File: config.mk
export PLATFORM = asap7
export DESIGN_NAME = regfile_wb_arbiter
export DESIGN_NICKNAME = d
export VERILOG_FILES = /design/src/rtl/regfile_wb_arbiter.sv
export SDC_FILE = /design/constraint.sdc
export NUM_CORES = 1
export LEC_CHECK = 0
export CORE_AREA = 1 1 11.4 11.6
export CORNER = TC
export CTS_BUF_LIST = BUFx16f_ASAP7_75t_R
export DETAILED_ROUTE_END_ITERATION = 8
export DIE_AREA = 0 0 12.4 12.6
export DONT_BUFFER_PORTS = 1
export PLACE_DENSITY_LB_ADDON = 0.15
export SLEW_MARGIN = 0
export SYNTH_ARGS = -nofsm -noshare
export SYNTH_HDL_FRONTEND = slang
export SYNTH_SLANG_ARGS = --single-unit
export TNS_END_PERCENT = 50
File: constraint.sdc
# times in ps, capacitances in fF
create_clock -name clk -period 490 [get_ports clk]
set_input_delay 122.5 -clock clk [delete_from_list [all_inputs] [get_ports clk]]
set_output_delay 122.5 -clock clk [all_outputs]
set_load 2 [all_outputs]
File: src/rtl/regfile_wb_arbiter.sv
// Round-robin arbiter sharing the register file's single write port among
// several writeback sources, with a registered output stage and a contention counter.

package system_widths_pkg;
  localparam int REG_W = 32;
endpackage

module regfile_wb_arbiter
  import system_widths_pkg::*;
#(
  parameter int NUM_REQ = 3,
  parameter int DATA_W  = REG_W,
  parameter int CNT_W   = 16
) (
  input  logic                      clk,
  input  logic                      resetN,
  input  logic [NUM_REQ-1:0]        req_valid,
  input  logic [NUM_REQ*5-1:0]      req_waddr,
  input  logic [NUM_REQ*DATA_W-1:0] req_wdata,
  output logic [NUM_REQ-1:0]        req_ready,
  input  logic                      flush,
  output logic                      rf_wen,
  output logic [4:0]                rf_waddr,
  output logic [DATA_W-1:0]         rf_wdata,
  output logic                      busy_waddr_valid,
  output logic [CNT_W-1:0]          contention_cnt,
  input  logic                      cnt_clear
);

  localparam int LG_W = (NUM_REQ > 1) ? $clog2(NUM_REQ) : 1;

  logic [LG_W-1:0]    last_grant;
  logic [LG_W-1:0]    grant_idx;
  logic [LG_W-1:0]    scan_idx;
  logic               grant_any;
  logic [NUM_REQ-1:0] grant;
  logic [4:0]         sel_waddr;
  logic [DATA_W-1:0]  sel_wdata;
  logic [3:0]         num_valid;
  logic               multi_valid;
  logic               xfer;

  // Scan from the requester after the last winner, wrapping; first valid wins.
  // NOTE: combinational blocks use blocking assignments and give every output
  // a default first, so no path leaves a value held and no latch is inferred.
  always_comb begin
    grant_any = 1'b0;
    grant_idx = '0;
    scan_idx  = '0;
    grant     = '0;
    for (int k = 1; k <= NUM_REQ; k++) begin
      scan_idx = LG_W'((int'(last_grant) + k) % NUM_REQ);
      if (!grant_any && req_valid[scan_idx]) begin
        grant_any = 1'b1;
        grant_idx = scan_idx;
      end
    end
    grant[grant_idx] = grant_any;
  end

  // One-hot grant makes an AND-OR mux sufficient for the selected payload.
  always_comb begin
    sel_waddr = '0;
    sel_wdata = '0;
    num_valid = '0;
    for (int i = 0; i < NUM_REQ; i++) begin
      if (grant[i]) begin
        sel_waddr = req_waddr[5*i +: 5];
        sel_wdata = req_wdata[DATA_W*i +: DATA_W];
      end
      num_valid = num_valid + {3'b000, req_valid[i]};
    end
  end

  assign multi_valid      = (num_valid >= 4'd2);
  assign req_ready        = grant & {NUM_REQ{~flush}};
  assign xfer             = grant_any & ~flush;
  assign busy_waddr_valid = rf_wen;

  // NOTE: sequential state uses non-blocking assignments so every register
  // samples pre-edge values regardless of statement order.
  always_ff @(posedge clk or negedge resetN) begin
    if (!resetN) begin
      rf_wen         <= 1'b0;
      rf_waddr       <= '0;
      rf_wdata       <= '0;
      contention_cnt <= '0;
      last_grant     <= LG_W'(NUM_REQ - 1);
    end else begin
      // A write to x0 still completes the handshake but never reaches the regfile.
      rf_wen <= xfer && (sel_waddr != 5'd0);
      if (xfer) begin
        last_grant <= grant_idx;
        rf_waddr   <= sel_waddr;
        rf_wdata   <= sel_wdata;
      end
      if (cnt_clear)
        contention_cnt <= '0;
      else if (multi_valid && (contention_cnt != {CNT_W{1'b1}}))
        contention_cnt <= contention_cnt + 1'b1;
    end
  end

endmodule

Word level (Yosys, flattened, before mapping):

Index checks and enable logic that the tools add are counted.

* register bits after elaboration: 56
* input port bits: 118
* output and inout port bits: 58
* logic and storage cells: 56

* add/sub/neg operators: 6
* div/mod/pow operators: 3
* $lt $le $gt $ge: 6
* equal/unequal tests: 1
* muxes and demuxes: 22
* bitwise logic cells: 4
* reduce and logical (&&, ||, !) cells: 9

Operators with widths (count)
* $mod 32x3->32 const B: 3
* $mux 32: 3
* $mux 16: 2
* $add 16x1->16 const B: 1
* $ne 16x16->1 const B: 1
* $mux 5: 3
* $lt 2x3->1 const B: 4
* $mux 1: 7
* $add 2x2->3 const B: 2
* $and 3x3->3: 2
* $bmux 1 s2: 3
* $mux 2: 3
* $logic_and 1x1->1: 5
* $reduce_bool 5->1: 1
* $add 2x1->3: 1
* $add 2x1->3 const B: 1
* $ge 3x2->1 const B: 1
* $add 1x1->2: 1
* $demux 1 s2: 1
* $ge 2x1->1 const B: 1
* $logic_not 1->1: 2
* $reduce_bool 2->1: 1
* $and 1x1->1: 1
* $not 1->1: 1

Longest topological paths before layout:

Gate-level depths: netlist of run 1.

* depth in word-level cells: 21
* mapped depth: 8
* gate-level depth less buffers: 6

Worst setup path after synthesis of run 1:

No wires, ideal clock.

* kind: input to output
* start point: input req_valid[1]
* end point: output req_ready[0]
* arrival time: 286.7 ps
* required time: 367.5 ps
* slack: 80.8 ps
* stages: 6
* buffers on the path: 3
* cells stage by stage: BUFx3 > AO21x1 > AO221x1 > BUFx2 > BUFx2 > AND3x1

* cells in the longest elaborated chain, start to end: 15

RTL lines
* start, declared: line 17 `input logic [NUM_REQ-1:0] req_valid,`
* $bmux 1 s2: line 53 `if (!grant_any && req_valid[scan_idx]) begin`
* $mux 1 (implied by the code): line 53
* $mux 1: line 53
* $logic_not 1->1: line 53
* $logic_and 1x1->1: line 53
* $mux 1: line 53
* $logic_not 1->1: line 53
* $logic_and 1x1->1: line 53
* $mux 2: line 53
* $lt 2x3->1 (implied by the code) / $ge 2x1->1 (equally long branches): line 58 `grant[grant_idx] = grant_any;`
* $logic_and 1x1->1 (implied by the code): line 58
* $mux 1 (implied by the code): line 58
* $demux 1 s2: line 58
* $and 3x3->3 (no line) (*)
* $and 3x3->3 (*): line 76 `assign req_ready = grant & {NUM_REQ{~flush}};`
* end, declared: line 20 `output logic [NUM_REQ-1:0] req_ready,`

Mark *: on every way between the ends. The rest lies on a longest branch, timed or not. The select of a mux whose other input is x is not followed.

Worst setup path in the final report of run 1:

* start point: register last_grant[1]
* end point: output req_ready[0]

* cells in the longest elaborated chain, start to end: 17

RTL lines
* start, declared: line 32 `logic [LG_W-1:0] last_grant;`
* start signal, assigned: line 88 `last_grant <= LG_W'(NUM_REQ - 1);`
* start signal, assigned: line 93 `last_grant <= grant_idx;`
* $add 2x1->3: line 52 `scan_idx = LG_W'((int'(last_grant) + k) % NUM_REQ);`
* $mod 32x3->32: line 52
* $bmux 1 s2: line 53
* $mux 1 (implied by the code): line 53
* $mux 1: line 53
* $logic_not 1->1: line 53
* $logic_and 1x1->1: line 53
* $mux 1: line 53
* $logic_not 1->1: line 53
* $logic_and 1x1->1: line 53
* $mux 2: line 53
* $lt 2x3->1 (implied by the code) / $ge 2x1->1 (equally long branches): line 58
* $logic_and 1x1->1 (implied by the code): line 58
* $mux 1 (implied by the code): line 58
* $demux 1 s2: line 58
* $and 3x3->3 (no line) (*)
* $and 3x3->3 (*): line 76

Marks and branches as above.

==> results of run 1 <==
stage by stage:
stage	hold slack [ps]	setup WS [ps]
after floorplan	59.2	80.8
after global placement	61.2	83.1
after detailed placement	63.5	80.6
after CTS	56.4	78.1
after global routing	55.0	65.2
final	56.6	75.5
flip-flops by register name (all words and copies together) (netlist names):
register / count
busy_waddr_valid: 1
contention_cnt: 16
last_grant: 2
rf_waddr: 5
rf_wdata: 32
path summary, 6_finish.rpt:
kind,start,end,slack (ps),cells after the start
worst max-delay path,last_grant[1]$_DFFE_PN1P_,req_ready[0],75,5
worst min-delay path,resetN,contention_cnt[3]$_DFFE_PN0P_,57,0
worst max register to register,last_grant[1]$_DFFE_PN1P_,rf_wdata[26]$_DFFE_PN0P_,143,7
worst min register to register,contention_cnt[15]$_DFFE_PN0P_,contention_cnt[15]$_DFFE_PN0P_,63,1
max in group asynchronous,resetN,last_grant[1]$_DFFE_PN1P_,385,0
min in group clk,contention_cnt[15]$_DFFE_PN0P_,contention_cnt[15]$_DFFE_PN0P_,63,1
power breakdown:
group / switching, mW / leakage [nW] / internal [mW]
combinational: 0.0577 / 19.0 / 0.0414
sequential: 0.00668 / 9.16 / 0.126
clock: 0.0511 / 2.79 / 0.0730
layer usage:
metal / vias up / GRT usage / share of wire
M7: - / 0 / 0
M6: 0 / 0 / 0
M5: 0 / 0.0504 / 0.098
M4: 111 / 0.0469 / 0.15
M3: 332 / 0.145 / 0.41
M2: 1881 / 0.178 / 0.34
M1: 1234 / - / -
cell usage in the layout, fill, tap and decap left out, types with 2 or more instances in the layout:
| cell | n |
|---|---|
| AND2x2 | 4 |
| OR5x1 | 3 |
| OR4x1 | 6 |
| DFFASRHQNx1 | 56 |
| AO221x1 | 38 |
| OR3x1 | 7 |
| AO21x1 | 41 |
| BUFx16f | 5 |
| NOR2x1 | 2 |
| AND3x1 | 15 |
| TIEHIx1 | 56 |
| OA21x2 | 5 |
| OR2x2 | 8 |
| NAND2x1 | 12 |
| BUFx3 | 5 |
| OAI21x1 | 4 |
| OA211x2 | 35 |
| INVx1 | 63 |
critical path: stages, from the launching register on:
cell and delay, ps:
DFFASRHQNx1 67, INVx1 27, AND3x1 38, NOR3x1 55
INVx1 22, AND3x1 38
area by class of cell:
type / count / area [sq um] / area share
flip-flops and latches: 56 / 21.2 / 0.409
well taps: 76 / 2.22 / 0.0427
tie cells: 56 / 2.45 / 0.0472
multi-input cells: 191 / 21.0 / 0.404
repair buffers: 5 / 0.437 / 0.00843
clock buffers: 5 / 1.60 / 0.0309
clock inverters: 3 / 0.219 / 0.00421
inverters: 63 / 2.76 / 0.0531
logic make-up (layout without fill, tap and decap cells):
| family | Yosys count | count (layout) | synth area share |
|---|---|---|---|
| DFF | 56 | 56 | 0.452 |
| and+or+nand+nor | 61 | 61 | 0.121 |
| xor gates and xnor gates | 2 | 2 | 0.00714 |
| adders and majority gates | 1 | 1 | 0.00279 |
| AOI/OAI and AO/OA | 127 | 127 | 0.316 |
| other | 1 | 56 | 0.000931 |
| buffers and inverters | 89 | 76 | 0.100 |
==> flow_summary.json, run 1 <==
{
  "slew_headroom": 0.625,
  "cts_tree": "done",
  "synth_common_cells": "INVx1, DFFASRHQNx1, AO21x1",
  "ir_drop_v": 0.00308,
  "grt_overflow": 0,
  "cts_setup_buffers": 0,
  "worstPathRequired_ps": 368,
  "min_period_ps": 415,
  "crit_arrival_ps": 292,
  "numPortBuffers": 0,
  "worst_pin_slew_ps": 120,
  "finalCritPeriodShare": 0.846,
  "tns_ps": 0,
  "drv_cap": 0,
  "end_kind": "output pin",
  "rows": 38,
  "start_util": 0.441,
  "grt_usage": 0.0839,
  "fill_cells": 603,
  "critPathKind": "flip-flop to output pin",
  "rsz0062_at_grt": "false",
  "synthMostInstantiatedCell": "INVx1",
  "hold_viol_final": 0,
  "slew_violations": 0,
  "ys.flop_type": "DFFASRHQNx1",
  "coreArea_sq_um": 106,
  "outcome": "completed",
  "p_leak_nw": 30.9,
  "critPathLaunchType": "flip-flop",
  "wl_m4_um": 172,
  "setup_viol": 0,
  "clock_latency_ps": 42,
  "cts_root_buffer": "BUFx16f",
  "grt_pass1_vias": 3384,
  "final_area_sq_um": 51.9,
  "ys_types": 29,
  "ctsResizeCount": 0,
  "dpl.cell_count": 447,
  "crit_fanout": 20,
  "drtPass1Iterations": 5,
  "ys_warn_count": 1,
  "synth_area_leader_cell": "DFFASRHQNx1",
  "fin_util": 0.488,
  "dieArea_sq_um": 156,
  "route.detailed.drc": 0,
  "ant_nets": 0,
  "m3_length_um": 463,
  "synth_area_leaders": "DFFASRHQNx1, AO221x1, OA211x2",
  "routedLengthm2_um": 379,
  "cts_buffer_depth": 2,
  "dp_hpwl_um": 853,
  "wire_per_inst_um": 2.47,
  "grt_start_max_net_pins": 57,
  "synth-seq-cells": 56,
  "powerDensity_nw_per_um2": 6860,
  "clock-sinks": 56,
  "die_h_um": 12.6,
  "yosysSeqAreaShare": 0.452,
  "drtIter0Drc": 197,
  "syn_to_final_growth_pct": 10.5,
  "num_vias": 3558,
  "p_total_mw": 0.356,
  "skew_ps": 3.26,
  "syn-cell-area_sq_um": 47.0,
  "pin_count": 176,
  "grt_pass1_wl_um": 1680,
  "gp_congestion": 0.535,
  "drive_above_1_share": 0.187,
  "viasPerCell": 7.82,
  "die_w_um": 12.4,
  "avgSynthCellArea_sq_um": 0.139,
  "placed_cell_area_sq_um": 50.1,
  "hold_buffers": 0,
  "final_cells": 455,
  "fmax_mhz": 2410,
  "htreeDepth": 2,
  "synth_top_area_frac": 0.452,
  "drt-total-wl_um": 1130,
  "hold_path.class": "input pin to asynchronous set/reset pin",
  "diodes": 0,
  "nets": 496,
  "numCtsBuffers": 5,
  "syn_inst": 337,
  "clk_pin_slew_ps": 13,
  "synth_async_sr_flop_share": 1.00
}
Power figures use the tool's default switching activity.
==> run 2: changes to the inputs <==
--- a/config.mk
+++ b/config.mk
@@ -5,11 +5,12 @@
 export SDC_FILE = /design/constraint.sdc
 export NUM_CORES = 1
 export LEC_CHECK = 0
-export CORE_AREA = 1 1 11.4 11.6
+export ABC_AREA = 1
+export CORE_AREA = 1 1 12.5 12.7
 export CORNER = TC
 export CTS_BUF_LIST = BUFx16f_ASAP7_75t_R
 export DETAILED_ROUTE_END_ITERATION = 8
-export DIE_AREA = 0 0 12.4 12.6
+export DIE_AREA = 0 0 13.5 13.7
 export DONT_BUFFER_PORTS = 1
 export PLACE_DENSITY_LB_ADDON = 0.15
 export SLEW_MARGIN = 0
==> constraint.sdc (replaced) <==
# times in ps, capacitances in fF
create_clock -name clk -period 411 [get_ports clk]
set_input_delay 102.75 -clock clk [delete_from_list [all_inputs] [get_ports clk]]
set_output_delay 102.75 -clock clk [all_outputs]
set_load 2 [all_outputs]
==> run 2 against run 1 <==
Against the previous run: combinational power grew to 6.3 times the previous value; die area rose by 18%; synthesized cell count is 19% higher; register-to-register slack lost 91 ps; first-iteration DRC count is 68% lower; design area is 21% higher; critical path type unchanged; largest cell class is now multi-input gates; sequential share of layout area down 7.1 points; sequential power rose by 100%; count of clock-buffer cells in the layout stayed put; critical endpoint unchanged.
==> flow_summary.json, run 2 <==
{
  "clk_pin_slew_ps": 13,
  "fin_util": 0.473,
  "numPortBuffers": 0,
  "dieArea_sq_um": 185,
  "largest_reg_flops": 32,
  "final_common_cell": "INVx1",
  "drv_cap": 0,
  "ant_nets": 0,
  "p_leak_nw": 35.9,
  "hold_viol_final": 0,
  "grt_pass1_wl_um": 1970,
  "grt_pass1_vias": 3766,
  "intPower_mw": 0.512,
  "dp_hpwl_um": 980,
  "synth_common_cells": "INVx1, DFFASRHQNx1, OAI21x1",
  "nets": 563,
  "pre_cts_slack_ps": 24.7,
  "cts_root_buffer": "BUFx16f",
  "grt_overflow": 0,
  "placed_cell_area_sq_um": 60.5,
  "slew_violations": 0,
  "ys_warn_count": 1,
  "synth-seq-cells": 56,
  "viasPerCell": 7.40,
  "synth_async_sr_flop_share": 1.00,
  "p_total_mw": 1.04,
  "grt_start_max_net_pins": 58,
  "final_area_sq_um": 62.9,
  "ir_drop_v": 0.00944,
  "clock-sinks": 56,
  "p_switching_mw": 0.528,
  "slew_headroom": 0.328,
  "sw_frac_of_total": 0.508,
  "tns_ps": 0,
  "setup_ws_ps": 14.9,
  "hold_buffers": 0,
  "route.detailed.drc": 0,
  "yosysSeqAreaShare": 0.367,
  "holdWs_ps": 36.8,
  "num_vias": 3935,
  "drive_above_1_share": 0.112,
  "finalCritPeriodShare": 0.964,
  "wire_per_inst_um": 2.42,
  "htreeDepth": 2,
  "rows": 43,
  "gp_congestion": 0.577,
  "crit_arrival_ps": 293,
  "numCtsBuffers": 5,
  "drt-total-wl_um": 1290,
  "outcome": "completed",
  "drtPass1Iterations": 2,
  "power_frac_comb": 0.602,
  "dpl.cell_count": 519,
  "critPathLaunchType": "flip-flop",
  "ys.flop_type": "DFFASRHQNx1",
  "final_cell_mix": "INVx1, DFFASRHQNx1, TIEHIx1",
  "cts_tree": "done",
  "final_cells": 532,
  "p_seq_frac": 0.256,
  "synthMostInstantiatedCell": "INVx1",
  "powerDensity_nw_per_um2": 16500,
  "rsz0062_at_grt": "false",
  "clock_latency_ps": 42,
  "crit_fanout": 6,
  "diodes": 0,
  "skew_ps": 2.76,
  "synth_top_area_frac": 0.367,
  "ys_types": 30,
  "top_regs": "rf_wdata (32), contention_cnt (16), rf_waddr (5)",
  "hold_path.class": "input pin to asynchronous set/reset pin",
  "avgSynthCellArea_sq_um": 0.144,
  "start_util": 0.435,
  "die_h_um": 13.7,
  "min_period_ps": 396,
  "syn_to_final_growth_pct": 8.78,
  "synth_area_leader_cell": "DFFASRHQNx1",
  "end_kind": "output pin",
  "grt_usage": 0.0847,
  "cts_buffer_depth": 2,
  "critPathKind": "flip-flop to output pin",
  "fmax_mhz": 2520,
  "pin_count": 176,
  "synth_area_leaders": "DFFASRHQNx1, AOI221x1, OAI21x1",
  "die_w_um": 13.5,
  "power.clock.fraction": 0.142,
  "syn_inst": 401,
  "fill_cells": 707,
  "syn-cell-area_sq_um": 57.8,
  "coreArea_sq_um": 133,
  "worstPathRequired_ps": 308,
  "drtIter0Drc": 64,
  "setup_viol": 0,
  "regMostFlops": "rf_wdata",
  "worst_pin_slew_ps": 215
}
==> run 2: final cells by class <==
type / instances / area (sq um) / share of cell area
sequential: 56 / 21.2 / 0.338
clock buffer: 5 / 1.60 / 0.0255
tap: 86 / 2.51 / 0.0399
multi-input combinational: 233 / 29.7 / 0.473
tie: 56 / 2.45 / 0.0390
clock inverter: 3 / 0.190 / 0.00301
timing repair buffer: 12 / 1.52 / 0.0241
inverter: 81 / 3.65 / 0.0580
==> run 2: critical path: stages, from the launching register on <==
cell	delay, ps
DFFASRHQNx1	55
BUFx3	30
XOR2x2	49
OAI21x1	18
NOR2x1	19
INVx1	12
AOI21x1	29
AND3x4	37
==> run 2: worst paths after layout <==
| kind | endpoint | depth (start not counted) | slack (ps) | start |
|---|---|---|---|---|
| worst max-delay path | req_ready[0] | 7 | 15 | last_grant[1]$_DFFE_PN1P_ |
| worst min-delay path | rf_wdata[4]$_DFFE_PN0P_ | 0 | 37 | resetN |
| worst max register to register | busy_waddr_valid$_DFF_PN0_ | 12 | 53 | last_grant[1]$_DFFE_PN1P_ |
| worst min register to register | rf_wdata[9]$_DFFE_PN0P_ | 1 | 57 | rf_wdata[9]$_DFFE_PN0P_ |
| max in group asynchronous | last_grant[1]$_DFFE_PN1P_ | 0 | 309 | resetN |
| min in group clk | contention_cnt[15]$_DFFE_PN0P_ | 1 | 52 | cnt_clear |
==> run 2: cells by family after synthesis <==
logic type               count (synthesis)  synth area share
AO/OA/AOI/OAI                          151             0.365
buffers and inverters                  111             0.121
AND/OR/NAND/NOR                         79             0.139
flip-flops                              56             0.367
XOR/XNOR                                 2           0.00555
adder cells (fa/ha/maj)                  1           0.00227
other                                    1          0.000757
==> run 2: timing repair <==
item / CTS / global route
setup endpoints to repair: 3 / 1
setup buffers: 3 / 2
endpoints found under the hold margin: 0 / 0
gates resized for setup: 0 / 1
pin swaps: 0 / 1
==> run 2: power by group through the flow <==
stage          logic, mW  registers (mW)  clock network [mW]
2_1_floorplan      0.619           0.266                   0
3_3_place_gp       0.602           0.274                   0
3_5_place_dp       0.607           0.275                   0
4_1_cts            0.622           0.267               0.151
5_1_grt            0.662           0.271               0.156
6_report           0.626           0.267               0.148
==> run 2: per-layer routing <==
layer | up-vias | wire length (um) | global-route usage
M1 | 1402 | - | -
M5 | 0 | 125 | 0.0509
M3 | 273 | 575 | 0.153
M2 | 2143 | 431 | 0.173
M7 | - | 0 | 0
M6 | 0 | 0 | 0
M4 | 117 | 153 | 0.0449
